## config.mk

```make
export PLATFORM = ihp-sg13g2
export DESIGN_NAME = ghost_map_scheduler
export DESIGN_NICKNAME = d
export VERILOG_FILES = /design/src/rtl/ghost_map_scheduler.sv
export SDC_FILE = /design/constraint.sdc
export NUM_CORES = 1
export LEC_CHECK = 0
export ABC_CLOCK_PERIOD_IN_PS = 4059
export BUFFER_PORTS_ARGS = -buffer_cell sg13g2_buf_1
export CAP_MARGIN = 10
export CORE_UTILIZATION = 45
export DETAILED_ROUTE_END_ITERATION = 10
export PLACE_DENSITY = 0.72
export SLEW_MARGIN = 10
export SYNTH_ARGS = -nofsm -noshare
export SYNTH_HDL_FRONTEND = slang
export SYNTH_SLANG_ARGS = --single-unit
export TNS_END_PERCENT = 50
```

## constraint.sdc

```tcl
create_clock -name vga_pix_clk -period 4.06 [get_ports vga_pix_clk]
set_input_delay 0.812 -clock vga_pix_clk [delete_from_list [all_inputs] [get_ports vga_pix_clk]]
set_output_delay 0.812 -clock vga_pix_clk [all_outputs]
set_load 0.02 [all_outputs]
```

## src/rtl/ghost_map_scheduler.sv

```systemverilog
// rtl/ghost_map_scheduler.sv - time-shares one synchronous map ROM among four ghosts
// A fixed 16-slot scan per frame yields one registered passable mask per ghost.
module ghost_map_scheduler #(
   parameter int MAP_W      = 32,
   parameter int MAP_H      = 36,
   parameter int TILE_SHIFT = 3,
   parameter int ADDR_W     = 11
) (
   input  logic              vga_pix_clk,
   input  logic              rst,
   input  logic              frame_stb,
   input  logic [8:0]        x_red,
   input  logic [8:0]        y_red,
   input  logic [8:0]        x_blue,
   input  logic [8:0]        y_blue,
   input  logic [8:0]        x_yellow,
   input  logic [8:0]        y_yellow,
   input  logic [8:0]        x_pink,
   input  logic [8:0]        y_pink,
   output logic              map_rd,
   output logic [ADDR_W-1:0] map_addr,
   input  logic [3:0]        map_data,
   output logic [3:0]        mask_red,
   output logic [3:0]        mask_blue,
   output logic [3:0]        mask_yellow,
   output logic [3:0]        mask_pink,
   output logic              masks_valid,
   output logic              busy,
   output logic              overrun
);

   typedef enum logic [1:0] {IDLE, SCAN, FLUSH} state_t;

   localparam logic [9:0]  W10 = 10'(MAP_W);
   localparam logic [9:0]  H10 = 10'(MAP_H);
   localparam logic [19:0] W20 = 20'(MAP_W);

   state_t      state;
   logic [3:0]  cur_slot;
   logic [3:0]  nslot;
   logic [8:0]  live_x [4];
   logic [8:0]  live_y [4];
   logic [8:0]  snap_x [4];
   logic [8:0]  snap_y [4];
   logic [8:0]  sel_x, sel_y;
   logic [9:0]  x10, y10, tx, ty, ttx, tty;
   logic        blk, lk_blocked;
   logic [19:0] addr_full;
   logic [ADDR_W-1:0] lk_addr;
   logic        p1_valid, p1_rd;
   logic [3:0]  p1_slot;
   logic [15:0] shadow, shadow_next;

   assign live_x[0] = x_red;    assign live_y[0] = y_red;
   assign live_x[1] = x_blue;   assign live_y[1] = y_blue;
   assign live_x[2] = x_yellow; assign live_y[2] = y_yellow;
   assign live_x[3] = x_pink;   assign live_y[3] = y_pink;

   // Look up the slot to be driven after the coming edge; slot 0 uses live inputs
   // because the snapshot is being taken on that same edge.
   always_comb begin
      nslot = (state == IDLE) ? 4'd0 : cur_slot + 4'd1;
      if (state == IDLE) begin
         sel_x = live_x[0];
         sel_y = live_y[0];
      end else begin
         sel_x = snap_x[nslot[3:2]];
         sel_y = snap_y[nslot[3:2]];
      end
      x10 = {1'b0, sel_x};
      y10 = {1'b0, sel_y};
      tx  = x10 >> TILE_SHIFT;
      ty  = y10 >> TILE_SHIFT;
      ttx = tx;
      tty = ty;
      blk = 1'b0;
      case (nslot[1:0])
         2'd0: begin
            blk = (y10 == 10'd0);
            tty = (y10 - 10'd1) >> TILE_SHIFT;
         end
         2'd1: ttx = tx + 10'd1;
         2'd2: begin
            blk = (x10 == 10'd0);
            ttx = (x10 - 10'd1) >> TILE_SHIFT;
         end
         default: tty = ty + 10'd1;
      endcase
      lk_blocked = blk || (tx >= W10) || (ty >= H10) || (ttx >= W10) || (tty >= H10);
      addr_full  = {10'd0, ttx} + {10'd0, tty} * W20;
      lk_addr    = addr_full[ADDR_W-1:0];
   end

   // The ROM word for a slot arrives two edges after the slot was registered.
   always_comb begin
      shadow_next = shadow;
      if (p1_valid)
         shadow_next[p1_slot] = p1_rd & map_data[3];
   end

   always_ff @(posedge vga_pix_clk) begin
      if (rst) begin
         state       <= IDLE;
         cur_slot    <= 4'd0;
         map_rd      <= 1'b0;
         map_addr    <= '0;
         p1_valid    <= 1'b0;
         p1_rd       <= 1'b0;
         p1_slot     <= 4'd0;
         shadow      <= 16'd0;
         mask_red    <= 4'd0;
         mask_blue   <= 4'd0;
         mask_yellow <= 4'd0;
         mask_pink   <= 4'd0;
         masks_valid <= 1'b0;
         busy        <= 1'b0;
         overrun     <= 1'b0;
         for (int i = 0; i < 4; i++) begin
            snap_x[i] <= 9'd0;
            snap_y[i] <= 9'd0;
         end
      end else begin
         masks_valid <= 1'b0;
         overrun     <= frame_stb && busy;
         p1_valid    <= (state == SCAN);
         p1_slot     <= cur_slot;
         p1_rd       <= map_rd;
         shadow      <= shadow_next;
         case (state)
            IDLE: begin
               if (frame_stb && !busy) begin
                  for (int i = 0; i < 4; i++) begin
                     snap_x[i] <= live_x[i];
                     snap_y[i] <= live_y[i];
                  end
                  cur_slot <= 4'd0;
                  map_rd   <= !lk_blocked;
                  map_addr <= lk_blocked ? '0 : lk_addr;
                  busy     <= 1'b1;
                  state    <= SCAN;
               end else if (masks_valid) begin
                  busy <= 1'b0;
               end
            end
            SCAN: begin
               if (cur_slot == 4'd15) begin
                  map_rd   <= 1'b0;
                  map_addr <= '0;
                  state    <= FLUSH;
               end else begin
                  cur_slot <= nslot;
                  map_rd   <= !lk_blocked;
                  map_addr <= lk_blocked ? '0 : lk_addr;
               end
            end
            FLUSH: begin
               mask_red    <= shadow_next[3:0];
               mask_blue   <= shadow_next[7:4];
               mask_yellow <= shadow_next[11:8];
               mask_pink   <= shadow_next[15:12];
               masks_valid <= 1'b1;
               state       <= IDLE;
            end
            default: state <= IDLE;
         endcase
      end
   end

endmodule

```

## Word level (Yosys, flattened, before mapping)

Memories as Yosys holds them, arrays and structs flattened.
Cells that the tools add are included.
Widths: inputs -> output; s select.

- Flip-flop bits (word level): 59
- Bits in writable memories: 72
- Input bits: 79
- Output and inout bits: 31
- Memories kept: 2

Memory list:

| name | words | width | rd ports | clocked after Yosys merged registers in | write ports | RTL line | RTL |
|---|---|---|---|---|---|---|---|
| snap_x | 4 | 9 | 1 | 0 | 4 | 43 | `logic [8:0] snap_x [4];` |
| snap_y | 4 | 9 | 1 | 0 | 4 | 44 | `logic [8:0] snap_y [4];` |

- Add/subtract/negate cells: 6
- Order comparisons: 6
- Equality and inequality tests: 8
- Multiplexer cells: 40
- Bitwise logic cells: 9
- Reductions and logical operators: 20

Operators by type and width:

| cell | number |
|---|---|
| $mux 9 | 10 |
| $mux 11 | 3 |
| $pmux 7 s2 | 2 |
| $pmux 11 s2 | 1 |
| $sub 9x1->10 const B | 2 |
| $logic_not 9->1 | 2 |
| $bwmux 16 | 1 |
| $mux 16 | 1 |
| $add 6x1->7 const B | 2 |
| $ge 7x6->1 const B | 2 |
| $ge 6x6->1 const B | 2 |
| $mux 1 | 12 |
| $mux 4 | 3 |
| $add 7x11->11 | 1 |
| $or 1x1->1 | 8 |
| $pmux 4 s2 | 1 |
| $reduce_and 2->1 | 3 |
| $lt 4x5->1 const B | 1 |
| $add 4x1->4 const B | 1 |
| $demux 1 s4 | 1 |
| $eq 2x1->1 const B | 2 |
| $eq 2x2->1 const B | 2 |
| $eq 4x4->1 const B | 1 |
| $ge 4x1->1 const B | 1 |
| other kinds (13) | 24 |

## Logic depth before layout (Yosys ltp)

Gate-level depths: netlist of the first run.
An unclocked memory read counts as a cell.

- Depth after elaboration: 13
- Depth in mapped cells: 15

## Worst setup path before layout of the first run

No wires, ideal clock.

- Path kind: input -> register
- Start: input y_red[0]
- End: register map_addr[1]
- Setup time: 128 ps
- Data arrival time: 1971 ps
- Required time: 3932 ps
- Setup slack: 1962 ps
- Stages: 11
- Path buffers: 2
- Cells stage by stage: or3_1 buf_1 nor4_1 a221oi_1 a221oi_1 and2_1 nand2b_1 xor2_1 o21ai_1 buf_4 o21ai_1

- Cells in the longest elaborated chain, start to end: 10
- Elaborated cells on any way between the ends: 14

Ends and longest elaborated chain:

| element | RTL line | RTL |
|---|---|---|
| start, declared | 13 | `input logic [8:0] y_red,` |
| $mux 9 (*) | 63 | `if (state == IDLE) begin` |
| branches (longest 5 deep; another with $sub 9x1->10) | n/a |  |
| $logic_or 1x1->1 (*) | 89 | `lk_blocked = blk \|\| (tx >= W10) \|\| (ty >= H10) \|\| (ttx >= W10) \|\| (tty >= H10);` |
| $mux 11 (*) | 138, 153 |  |
| $mux 11 (on tied branches) | 146, 131 |  |
| $pmux 11 s2 (*) | 129 | `case (state)` |
| end signal, assigned | 138 | `map_addr <= lk_blocked ? '0 : lk_addr;` |
| end signal, assigned | 153 | `map_addr <= lk_blocked ? '0 : lk_addr;` |
| end, declared | 21 | `output logic [ADDR_W-1:0] map_addr,` |

Mark *: on every way between the ends. The select of a mux whose other input is x is not followed.
A chain may end at the register's enable or synchronous reset.

## Worst setup path after layout of the first run

- Start: register cur_slot[1]
- End: register map_addr[3]

- Cells in the longest elaborated chain, start to end: 13
- Elaborated cells on any way between the ends: 33

Ends and longest elaborated chain:

| element | RTL line | RTL |
|---|---|---|
| start, declared | 39 | `logic [3:0] cur_slot;` |
| start signal, assigned | 151 | `cur_slot <= nslot;` |
| branches (longest 12 deep; another with $add 7x11->11) | n/a |  |
| $pmux 11 s2 (*) | 129 |  |

Marks and branches as above.

==> results of run 1 <==
## cells by family after synthesis
family | synth area share, %
AO/OA/AOI/OAI | 12.19
XOR/XNOR | 1.930
buffers and inverters | 5.844
flip-flops | 47.41
multiplexers | 7.224
other | 0.05361
AND/OR/NAND/NOR | 25.35
## cells in the mapped netlist
cell type	count	area, sq um
nand2_1	182	1321
dfrbpq_1	131	6418
a21oi_1	98	889.1
nor2_1	89	645.9
buf_1	47	341.1
nor3_1	39	353.8
mux2_1	35	635.0
o21ai_1	35	317.5
nor2b_1	31	281.2
a221oi_1	17	246.8
nand2b_1	17	154.2
buf_2	14	127.0
nand3_1	13	117.9
and2_1	12	108.9
inv_1	12	65.32
a22oi_1	10	108.5
xnor2_1	10	145.2
mux4_1	9	342.9
nor4_1	8	87.09
xor2_1	8	116.1
a21o_1	7	88.91
buf_4	6	87.09
buf_8	5	117.9
nand3b_1	4	50.80
nand4_1	4	43.55
and4_1	3	43.55
nor3_2	3	48.99
or2_1	3	27.22
or3_1	3	38.10
and3_1	2	25.40
nand2_2	2	21.77
nor2_2	2	21.77
and3_2	1	12.70
buf_16	1	45.36
inv_2	1	7.258
nand2b_2	1	14.52
nor2b_2	1	12.70
tiehi	1	7.258
## worst max-delay path, cell delays in order, from the launching register on
cell and delay, ps:
dfrbpq_1 210, buf_1 150, and3_2 220, buf_1 190
xnor2_1 350, buf_1 270, mux2_1 210, a221oi_1 310
nor2_2 120, nand4_1 110, nand2b_2 70, nor3_2 120
o21ai_1 260, o21ai_1 140
## state kept, by name (all words and copies together) (netlist names), 2 cells and up
signal	cells
mask_blue	4
cur_slot	4
mask_red	4
state	2
shadow	16
mask_yellow	4
p1_slot	4
mask_pink	4
snap_x	36
snap_y	36
map_addr	11
## layout make-up
cell class / count / area, sq um
clock buffers: 49 / 1504
tie cells: 131 / 950.7
fillers: 1633 / 12820
repair buffers: 178 / 1292
clock inverters: 3 / 16.33
flip-flops and latches: 131 / 6418
inverters: 13 / 72.58
multi-input cells: 649 / 6321
## routing by layer
metal	global-route usage [%]	vias to the layer above	part of all wire (%)
Metal5	0	-	0.073
Metal3	13.49	184	43
Metal4	0.05110	6	3.6
Metal1	-	3496	-
Metal2	21.65	2897	53
## layout by cell type, fill, tap and decap left out, drive strengths merged, types with 9 or more instances in the layout
cell | synthesis | final
nor3 | 42 | 42
and2 | 12 | 12
tiehi | 1 | 131
o21ai | 35 | 35
a22oi | 10 | 10
mux4 | 9 | 9
buf | 73 | 227
a21oi | 98 | 98
mux2 | 35 | 35
dfrbpq | 131 | 131
nor2 | 91 | 91
nand2b | 18 | 18
a221oi | 17 | 17
nor2b | 32 | 32
nand2 | 184 | 184
xnor2 | 10 | 10
inv | 13 | 16
nand3 | 13 | 13
## through the flow
| stage | utilization, % | cell area, sq um |
|---|---|---|
| finish | 56.39 | 16570 |
| global placement | 51.22 | 15050 |
| CTS | 56.39 | 16570 |
| floorplan | - | 14480 |
| detailed placement | 51.22 | 15050 |
| global route | 56.39 | 16570 |
## final timing paths
check                             startpoint           end  cells past startpoint
worst max register to register   cur_slot[1]   map_addr[3]                     13
worst min register to register  map_addr[10]  map_addr[10]                      2
worst min-delay path            map_addr[10]  map_addr[10]                      2
worst max-delay path             cur_slot[1]   map_addr[3]                     13
## power groups by stage
stage                     Sequential (mW)  Combinational, mW  Clock [mW]
after detailed placement             1.86              0.274           0
final                                1.85              0.278        1.64
after floorplan                      1.86              0.195           0
after CTS                            1.85              0.276        1.66
after global placement               1.86              0.270           0
after global routing                 1.86              0.313        1.72
==> results by group, run 1 <==
Outcome
  • Failing checks: max-fanout violations
  • Outcome: finished with violations

Synthesis
  • Synthesis Warnings: 1
  • Syn_area_per_cell: around 16 sq um
  • Synth cell types: 38
  • Mapped Area: about 14000 sq um
  • Seq/Total Area, Yosys: a little under half
  • Synthesized netlist cell count: approximately 870
  • Synth Register Bits: approximately 130

Routing
  • Metal4 WL: 983 um
  • Metal2 Routed Length: 14.58 mm
  • DRC errors left: 0
  • Detail Route Antenna Nets: 0
  • DR iter-0 viols: 505
  • Routed WL: about 27 mm
  • DR pass1 iterations: 4
  • Metal3 wire len: around 12 mm
  • Drt via density: 5.705
  • Routed length per placed instance: between 20 and 25 um
  • Routed vias: 6583

STA
  • Skew final: 9.186 ps
  • Max-fanout violation count: 1
  • Max-slew violations: 0
  • Fin. Hold Viols: 0
  • WHS: ~280 ps
  • Worst Tran Pin Value: ~520 ps
  • Fin crit period: ~2900 ps
  • Rel. slew slack: approximately four fifths
  • Final setup TNS: 0 ps
  • Final worst slack: approximately 1200 ps
  • RSZ-0062 raised after global routing: false
  • Setup-failing EPs final: 0
  • Final period utilization: 70.67%
  • Fmax: between 300 and 400 MHz

Power and ir drop
  • Part of the power in registers: between 40% and 50%
  • Combinational share of power: roughly 7.4%
  • Leakage: around 900 nW
  • Internal power consumption: about 3.1 mW
  • Total Power: about 3.8 mW
  • Peak supply drop: 6.318 mV
  • Ratio of total power to cell area: around 230 nW/um^2
  • Net Switching: roughly 670 uW
  • Clock power frac: a little over two fifths
  • Switching part of the total: between 10% and 20%

Global route
  • Largest net degree at the start of global routing: 17
  • GRT Total Usage: under 10%
  • Vias in the first global route: 6762
  • First-pass GRT wire length: approximately 43 mm
  • Grt total ovfl: 0
  • Initial antenna violation count: 0

Floorplan
  • Row cnt: between 40 and 50
  • I/O pins: 110
  • Die W: 208.4 um
  • DIE AREA: roughly 43000 sq um
  • Tapcell count: 0
  • Core footprint: between 20000 and 30000 sq um
  • Initial Util: between 40 and 50%
  • Die H: between 200 and 250 um

Clock network
  • CTS max path bufs: 3
  • Cts repair resizes: 0
  • CTS sink cnt: around 130
  • Clock Pin Slew Worst Setup and Hold Paths: ~20 ps
  • H-tree levels: 5
  • Post-CTS Hold Buffers: 0
  • Root Driver: buf_8
  • CTS Buf Count: 49
  • Later-pin clock latency in the skew report: between 300 and 400 ps
  • TritonCTS clock tree: built
  • Post-CTS Repair Setup Buffers: 0

Place
  • GP Congestion: around 0.53
  • Dpl hpwl: 21.70 mm
  • Placed insts: 1102
  • PortBufs: about 110
  • Setup WS pre-CTS: about 1300 ps

Critical path
  • CP Data Required Time: 4290 ps
  • Arr. time, crit path: 3100 ps
  • Max FO, Critical Path: 8
  • Flop2flop setup slack: about 1200 ps
  • Startpoint Class: flip-flop
  • CP Class: reg -> reg
  • Crit. End Element: flip-flop

Finish
  • Antenna diode count: 0
  • Nets@finish: 1232
  • Final cell count without fillers: around 1200
  • Area growth, synth to finish: 22.44%
  • Share of cells above drive strength 1: under 10%

Min path
  • Hold WC Path Type: reg -> reg

Flow run
  • Max-cap violations: 0
No activity file was read; power rests on OpenSTA's default activity.
==> run 2: changes to the inputs <==
Settings changed: ABC_AREA from default to 1, ABC_CLOCK_PERIOD_IN_PS 4059 to 2700, PLACE_DENSITY 0.72 to 0.73.
Clock period 4.06 ns to 2.7 ns, I/O delays scaled along.
==> run 2 against run 1 <==
Effect of this change:
- the flow still finishes with violations (max-fanout violations)
- critical path depth rose by 9
- clock-buffer cell count stayed put
- clock power is 50% higher
- final cell count increased by 0.69%
- worst setup slack got worse by 980 ps
- non-clock buffer count down 9
- flip-flop and latch count is the same
- routed wire length is 14% lower
- register-to-register slack lost 980 ps
- critical path type unchanged
==> results by group, run 2 <==
Critical path
  • R2r startpoint: cur_slot[0] (was cur_slot[1])
  • Crit. End Element: flip-flop (unchanged)
  • Arr. time, crit path: 2710 ps (was 3100 ps)
  • Worst path cell trace: nand2_2 -> inv_2 -> nand3_1 -> nand2_2 -> buf_1 -> nand3_1 -> nand2_1 -> nand2_1 -> nand2b_2 -> nand2_2 -> nor2_2 -> nand2_1 -> nand2_1 -> nand2_1 -> nand2_1 -> nand3_1 -> nor2_1 -> nand2_1 -> nand2_1 -> nand2_2 -> buf_1 -> o21ai_1 (was buf_1 -> and3_2 -> buf_1 -> xnor2_1 -> buf_1 -> mux2_1 -> a221oi_1 -> nor2_2 -> nand4_1 -> nand2b_2 -> nor3_2 -> o21ai_1 -> o21ai_1)
  • WP buf/inv: 3 (unchanged)
  • CP Class: reg -> reg (unchanged)
  • CP Data Required Time: 2920 ps (was 4290 ps)
  • Largest delay contributor family on the critical path: simple AND/OR/NAND/NOR gates (was compound AO/OA/AOI/OAI gates)
  • CP dominant cell by count: nand2_1 (was buf_1)
  • CP max stage delay: 240 ps (was 350 ps)
  • Crit path from: cur_slot[0] (was cur_slot[1])
  • Slowest CP cell: dfrbpq_1 (was xnor2_1)
  • Startpoint Class: flip-flop (unchanged)
  • Max FO, Critical Path: 6 (was 8)

Global route
  • Initial antenna violation count: 0 (unchanged)
  • First-pass GRT wire length: 37.80 mm (was 43.39 mm)
  • GRT Total Usage: 8.117% (was 8.592%)
  • Largest net degree at the start of global routing: 17 (unchanged)
  • Grt total ovfl: 0 (unchanged)
  • Vias in the first global route: 6109 (was 6762)

Routing
  • DRC errors left: 0 (unchanged)
  • DR pass1 iterations: 4 (unchanged)
  • DR iter-0 viols: 313 (was 505)
  • Drt via density: 5.152 (was 5.705)
  • Detail Route Antenna Nets: 0 (unchanged)
  • Routed vias: 5987 (was 6583)
  • Routed length per placed instance: 20.37 um (was 23.77 um)
  • Routed WL: 23.67 mm (was 27.43 mm)

STA
  • Fin crit period: 2489 ps (was 2869 ps)
  • Max-fanout violation count: 1 (unchanged)
  • RSZ-0062 raised after global routing: false (unchanged)
  • Setup-failing EPs final: 0 (unchanged)
  • Worst Tran Pin Value: 377.1 ps (was 520.8 ps)
  • Fin. Hold Viols: 0 (unchanged)
  • Max-slew violations: 0 (unchanged)
  • Final period utilization: 92.20% (was 70.67%)
  • WHS: 281.5 ps (was 275.4 ps)
  • Final setup TNS: 0 ps (unchanged)
  • Rel. slew slack: 84.96% (was 79.23%)
  • Fmax: 401.7 MHz (was 348.5 MHz)
  • Skew final: 14.95 ps (was 9.186 ps)

Floorplan
  • Row cnt: 43 (was 45)
  • DIE AREA: 40300 sq um (was 43450 sq um)
  • Core footprint: 26840 sq um (was 29390 sq um)
  • Tapcell count: 0 (unchanged)
  • Die W: 200.8 um (was 208.4 um)
  • Initial Util: 46.07% (was 46.06%)
  • I/O pins: 110 (unchanged)
  • Die H: 200.8 um (was 208.4 um)

Power and ir drop
  • Ratio of total power to cell area: 359.9 nW/um^2 (was 227.2 nW/um^2)
  • Leakage: 786.4 nW (was 885.8 nW)
  • Peak supply drop: 8.038 mV (was 6.318 mV)

Synthesis
  • Syn_area_per_cell: 14.49 sq um (was 15.61 sq um)
  • Synth Register Bits: 131 (unchanged)
  • Synthesized netlist cell count: 853 (was 867)
  • Count leader, synth: nand2_1 (unchanged)
  • Mapped Area: 12360 sq um (was 13540 sq um)
  • Synthesis Warnings: 1 (unchanged)
  • Synth top cells by count: nand2_1 (188), dfrbpq_1 (131), o21ai_1 (111) (was nand2_1 (182), dfrbpq_1 (131), a21oi_1 (98))
  • Synth cell types: 30 (was 38)
  • Synth top area cells: dfrbpq_1 (52%), nand2_1 (11%), o21ai_1 (8.1%) (was dfrbpq_1 (47%), nand2_1 (9.8%), a21oi_1 (6.6%))
  • Synth top area share: 51.91% (was 47.41%)
  • Largest area contributor in the netlist: dfrbpq_1 (unchanged)
  • Post-synth top flop: dfrbpq_1 (unchanged)
  • Seq/Total Area, Yosys: 51.91% (was 47.41%)

Clock network
  • H-tree levels: 5 (unchanged)
  • CTS sink cnt: 131 (unchanged)
  • Clock Pin Slew Worst Setup and Hold Paths: 20 ps (about the same)
  • Later-pin clock latency in the skew report: 370 ps (about the same)
  • CTS Buf Count: 49 (unchanged)
  • TritonCTS clock tree: built (unchanged)
  • Root Driver: buf_8 (unchanged)
  • CTS max path bufs: 3 (unchanged)

Finish
  • Antenna diode count: 0 (unchanged)
  • Nets@finish: 1240 (was 1232)
  • Most frequent cells in the layout: nand2_1 (188), buf_1 (167), dfrbpq_1 (131), tiehi (131), o21ai_1 (111) (was nand2_1 (182), buf_1 (178), dfrbpq_1 (131), tiehi (131), a21oi_1 (98))
  • Commonest non-fill, non-tap cell in the layout: nand2_1 (unchanged)
  • Area growth, synth to finish: 26.31% (was 22.44%)
  • Largest registers: snap_x: 36 flops, snap_y: 36 flops, shadow: 16 flops (unchanged)
  • Share of cells above drive strength 1: 7.917% (was 5.199%)

Min path
  • Hold path start: map_rd (was map_addr[10])
  • Hold WC Path Type: reg -> reg (unchanged)

Outcome
  • Failing checks: max-fanout violations (unchanged)
  • Outcome: finished with violations (unchanged)

Place
  • Dpl hpwl: 18.63 mm (was 21.70 mm)
  • PortBufs: 106 (unchanged)
  • GP Congestion: 0.5477 (was 0.5271)

Flow run
  • Max-cap violations: 0 (unchanged)
## run 2: cell types whose count changed in the layout (fill, tap and decap cells not counted), sizes merged, moves of 10 or more
cell and change:
inv +98, a221oi -17, nand2b -10, nor2b -17
nand3 +52, nand2 +22, o21ai +76, and2 -11
a21oi -46, mux2 -35, nor2 -19, nor3 -26
## run 2: per-stage QoR
step / instances / power, mW / area, sq um / util [%] / setup slack [ps]
5_1_grt: 1162 / 5.798 / 15620 / 58.19 / 1.610
2_1_floorplan: 983 / 3.060 / 13310 / - / 807.4
6_report: 1162 / 5.620 / 15620 / 58.19 / 210.6
4_1_cts: 1157 / 5.641 / 15580 / 58.04 / 193.4
3_5_place_dp: 1105 / 3.170 / 14060 / 52.37 / 224.5
3_3_place_gp: 1105 / 3.159 / 14060 / 52.37 / 308.1
## run 2: power breakdown
group / internal, mW / switching [mW]
logic: 0.130 / 0.255
registers: 2.75 / 0.0234
clock network: 1.76 / 0.706
total: 4.64 / 0.985
## run 2: layer usage
| metal | wire, um | vias up | track usage [%] |
|---|---|---|---|
| Metal5 | 0 | - | 0 |
| Metal4 | 775 | 2 | 0.3208 |
| Metal3 | 9528 | 120 | 11.71 |
| Metal2 | 13370 | 2539 | 21.49 |
| Metal1 | - | 3326 | - |
## run 2: logic make-up (layout without fill, tap and decap cells)
| family | count (synthesis) | after routing | synth area share [%] |
|---|---|---|---|
| and+or+nand+nor | 390 | 390 | 25.77 |
| AOI/OAI and AO/OA | 171 | 171 | 12.87 |
| buffers and inverters | 153 | 332 | 8.571 |
| DFF | 131 | 131 | 51.91 |
| xor gates and xnor gates | 7 | 7 | 0.8218 |
| other | 1 | 131 | 0.05870 |
## run 2: what timing repair did
item,in CTS,in global routing
setup buffers,0,5
hold endpoints to repair,0,0
hold buffers,0,0
gates resized for setup,0,2
endpoints found under the setup margin,0,7
## run 2: worst register-to-register path, stage delays in order, from the launching register on
cell      delay, ps
dfrbpq_1        240
nand2_2         120
inv_2            50
nand3_1         150
nand2_2         120
buf_1           180
nand3_1         130
nand2_1          70
nand2_1          60
nand2b_2         70
nand2_2          70
nor2_2           70
nand2_1          80
nand2_1          50
nand2_1          60
nand2_1          40
nand3_1         190
nor2_1          110
nand2_1          70
nand2_1          50
nand2_2         100
buf_1           160
o21ai_1         110
## run 2: cell type report
| class | count | area, sq um |
|---|---|---|
| Fill cell | 1459 | 11220 |
| Sequential cell | 131 | 6418 |
| Multi-Input combinational cell | 568 | 4879 |
| Clock buffer | 49 | 1504 |
| Timing Repair Buffer | 169 | 1230 |
| Tie cell | 131 | 950.7 |
| Inverter | 111 | 618.7 |
| Clock inverter | 3 | 16.33 |
## run 2: path summary, 6_finish.rpt
kind / cells after the start / end / slack [ps]
worst max-delay path: 22 / map_addr[3] / 210
worst min-delay path: 1 / p1_rd / 280
worst max register to register: 22 / map_addr[3] / 210
worst min register to register: 1 / p1_rd / 280
==> run 3: changes to the inputs <==
Settings changed: BUFFER_PORTS_ARGS -buffer_cell sg13g2_buf_1 to default, CELL_PAD_IN_SITES_DETAIL_PLACEMENT from default to 0, CELL_PAD_IN_SITES_GLOBAL_PLACEMENT from default to 1, DONT_BUFFER_PORTS from default to 1, PLACE_DENSITY 0.73 to 0.82.
==> run 3 against run 2 <==
Effect of this change:
- the run still ends with max-fanout violations unresolved
- worst setup slack better by 62 ps
- cell area down 5.2%
- sequential power about the same
- global-route usage down 0.15 points
- via count is 8.0% lower
- clock power about the same
- non-clock buffer count down 112
- worst hold slack worse by 53 ps
- critical path type unchanged
- critical endpoint is now map_addr[0]
- largest cell class unchanged
==> results by group, run 3 (same netlist as run 2, synthesis figures left out) <==
Critical path
  • CP Data Required Time: 2930 ps (was 2920 ps)
  • R2r startpoint: cur_slot[0] (unchanged)
  • Slowest CP cell: dfrbpq_1 (unchanged)
  • CP dominant cell by count: nand2_1 (unchanged)
  • Crit. End Element: flip-flop (unchanged)
  • Critical Path Stages: 24 (was 22)
  • WP buf/inv: 4 (was 3)
  • Startpoint Class: flip-flop (unchanged)
  • Flop2flop setup slack: 270 ps (was 210 ps)
  • Crit path from: cur_slot[0] (unchanged)
  • Reg2reg end: map_addr[0] (was map_addr[3])
  • CP Class: reg -> reg (unchanged)
  • Largest delay contributor family on the critical path: simple AND/OR/NAND/NOR gates (unchanged)
  • Worst setup endpoint: map_addr[0] (was map_addr[3])
  • CP max stage delay: 230 ps (was 240 ps)
  • Arr. time, crit path: 2660 ps (was 2710 ps)
  • Worst reg2reg path depth: 24 (was 22)
  • Worst path cell trace: nand2_2 -> inv_2 -> nand2_2 -> nand2_2 -> buf_1 -> inv_2 -> nand2_1 -> nand3_1 -> nand2_1 -> nand2_1 -> nand2b_2 -> nand2_2 -> nor2_2 -> nand2_1 -> nand2_1 -> nand2_1 -> nand2_1 -> nand3_1 -> nor2_1 -> nand2_1 -> nand2_1 -> nand2_2 -> buf_1 -> o21ai_1 (was nand2_2 -> inv_2 -> nand3_1 -> nand2_2 -> buf_1 -> nand3_1 -> nand2_1 -> nand2_1 -> nand2b_2 -> nand2_2 -> nor2_2 -> nand2_1 -> nand2_1 -> nand2_1 -> nand2_1 -> nand3_1 -> nor2_1 -> nand2_1 -> nand2_1 -> nand2_2 -> buf_1 -> o21ai_1)
  • Max FO, Critical Path: 8 (was 6)

Clock network
  • Cts repair resizes: 0 (unchanged)
  • CTS max path bufs: 3 (unchanged)
  • H-tree levels: 5 (unchanged)
  • Clock Pin Slew Worst Setup and Hold Paths: 20 ps (about the same)
  • TritonCTS clock tree: built (unchanged)
  • Post-CTS Repair Setup Buffers: 0 (unchanged)
  • CTS Buf Count: 49 (unchanged)
  • Later-pin clock latency in the skew report: 370 ps (about the same)
  • Post-CTS Hold Buffers: 0 (unchanged)
  • CTS sink cnt: 131 (unchanged)
  • Root Driver: buf_8 (unchanged)

STA
  • Fin. Hold Viols: 0 (unchanged)
  • Final setup TNS: 0 ps (unchanged)
  • Final period utilization: 89.92% (was 92.20%)
  • RSZ-0062 raised after global routing: false (unchanged)
  • Setup-failing EPs final: 0 (unchanged)
  • Max-slew violations: 0 (unchanged)
  • Fin crit period: 2428 ps (was 2489 ps)
  • Rel. slew slack: 85.44% (was 84.96%)
  • Skew final: 9.879 ps (was 14.95 ps)
  • WHS: 228.6 ps (was 281.5 ps)
  • Worst Tran Pin Value: 365.0 ps (was 377.1 ps)
  • Fmax: 411.9 MHz (was 401.7 MHz)
  • Max-fanout violation count: 1 (unchanged)

Place
  • GP Congestion: 0.5354 (was 0.5477)
  • Dpl hpwl: 18.10 mm (was 18.63 mm)
  • PortBufs: 0 (was 106)
  • DP Area: 13290 sq um (was 14060 sq um)

Global route
  • Largest net degree at the start of global routing: 29 (was 17)
  • Grt total ovfl: 0 (unchanged)
  • First-pass GRT wire length: 36.77 mm (was 37.80 mm)
  • GRT Total Usage: 7.970% (was 8.117%)
  • Vias in the first global route: 5848 (was 6109)
  • Initial antenna violation count: 0 (unchanged)

Routing
  • Routed length per placed instance: 22.27 um (was 20.37 um)
  • Routed vias: 5509 (was 5987)
  • DR pass1 iterations: 4 (unchanged)
  • Detail Route Antenna Nets: 0 (unchanged)
  • DR iter-0 viols: 196 (was 313)
  • Drt via density: 5.247 (was 5.152)
  • DRC errors left: 0 (unchanged)
  • Routed WL: 23.38 mm (was 23.67 mm)

Power and ir drop
  • Net Switching: 970.8 uW (was 984.5 uW)
  • Clock power frac: 44.3% (was 43.8%)
  • Switching part of the total: 17.37% (was 17.52%)
  • Part of the power in registers: 49.7% (was 49.3%)
  • Internal power consumption: 4.616 mW (was 4.635 mW)
  • Combinational share of power: 6.0% (was 6.8%)
  • Leakage: 821.3 nW (was 786.4 nW)
  • Peak supply drop: 7.008 mV (was 8.038 mV)
  • Total Power: 5.588 mW (was 5.620 mW)
  • Ratio of total power to cell area: 377.3 nW/um^2 (was 359.9 nW/um^2)

Outcome
  • Failing checks: max-fanout violations (unchanged)
  • Outcome: finished with violations (unchanged)

Finish
  • Antenna diode count: 0 (unchanged)
  • Final Instance Area: 14810 sq um (was 15620 sq um)
  • Area growth, synth to finish: 19.78% (was 26.31%)
  • Most frequent cells in the layout: nand2_1 (188), dfrbpq_1 (131), tiehi (131) (was nand2_1 (188), buf_1 (167), dfrbpq_1 (131), tiehi (131), o21ai_1 (111))
  • Largest registers: snap_x: 36 flops, snap_y: 36 flops, shadow: 16 flops (unchanged)
  • Share of cells above drive strength 1: 9.048% (was 7.917%)
  • Commonest non-fill, non-tap cell in the layout: nand2_1 (unchanged)
  • Nets@finish: 1128 (was 1240)

Floorplan
  • Tapcell count: 0 (unchanged)
  • DIE AREA: 40300 sq um (unchanged)
  • Die H: 200.8 um (unchanged)
  • I/O pins: 110 (unchanged)
  • Initial Util: 46.07% (unchanged)
  • Die W: 200.8 um (unchanged)
  • Core footprint: 26840 sq um (unchanged)
  • Row cnt: 43 (unchanged)

Min path
  • Hold WC Path Type: in -> reg (was reg -> reg)

Flow run
  • Max-cap violations: 0 (unchanged)
run 3: worst min path at each step:
| stage | start | end | depth (start not counted) |
|---|---|---|---|
| global placement | snap_y[0][6] | snap_y[0][6] | 2 |
| floorplan | snap_y[0][2] | snap_y[0][2] | 2 |
| detailed placement | snap_y[3][0] | snap_y[3][0] | 2 |
| finish | rst | shadow[13] | 1 |
| global route | rst | shadow[12] | 1 |
| CTS | rst | shadow[12] | 1 |
run 3: per-layer routing:
layer	GRT usage [%]	vias up	wire, um	part of all wire, %
Metal5	0	-	0	0
Metal4	0.4425	0	467	2.0
Metal3	12.19	48	9999	43
Metal2	20.10	2368	12910	55
Metal1	-	3093	-	-
run 3: power groups by stage:
| stage | sequential [mW] | combinational, mW | clock (mW) |
|---|---|---|---|
| after floorplan | 2.79 | 0.270 | 0 |
| after global placement | 2.80 | 0.332 | 0 |
| after detailed placement | 2.80 | 0.334 | 0 |
| after CTS | 2.78 | 0.336 | 2.51 |
| after global routing | 2.78 | 0.387 | 2.60 |
| final | 2.78 | 0.335 | 2.48 |
run 3: stage by stage:
stage	cells	setup WS (ps)	util (%)
6_report	1050	272.2	55.18
5_1_grt	1050	9.180	55.18
4_1_cts	1050	242.5	55.18
3_5_place_dp	998	256.2	49.51
3_3_place_gp	998	294.9	49.51
2_1_floorplan	983	807.4	-
run 3: final cells by class:
| class | instances | area [sq um] |
|---|---|---|
| inverter | 111 | 618.7 |
| clock inverter | 3 | 16.33 |
| clock buffer | 49 | 1504 |
| tie | 131 | 950.7 |
| fill | 1535 | 12030 |
| multi-input combinational | 568 | 4879 |
| sequential | 131 | 6418 |
| timing repair buffer | 57 | 422.8 |
run 3: worst register-to-register path, delay by kind of cell, from the launching register on:
family	cells	stage delay, ps
AND/OR/NAND/NOR	19	1510
buffers and inverters	4	450
flip-flops	1	230
AO/OA/AOI/OAI	1	100
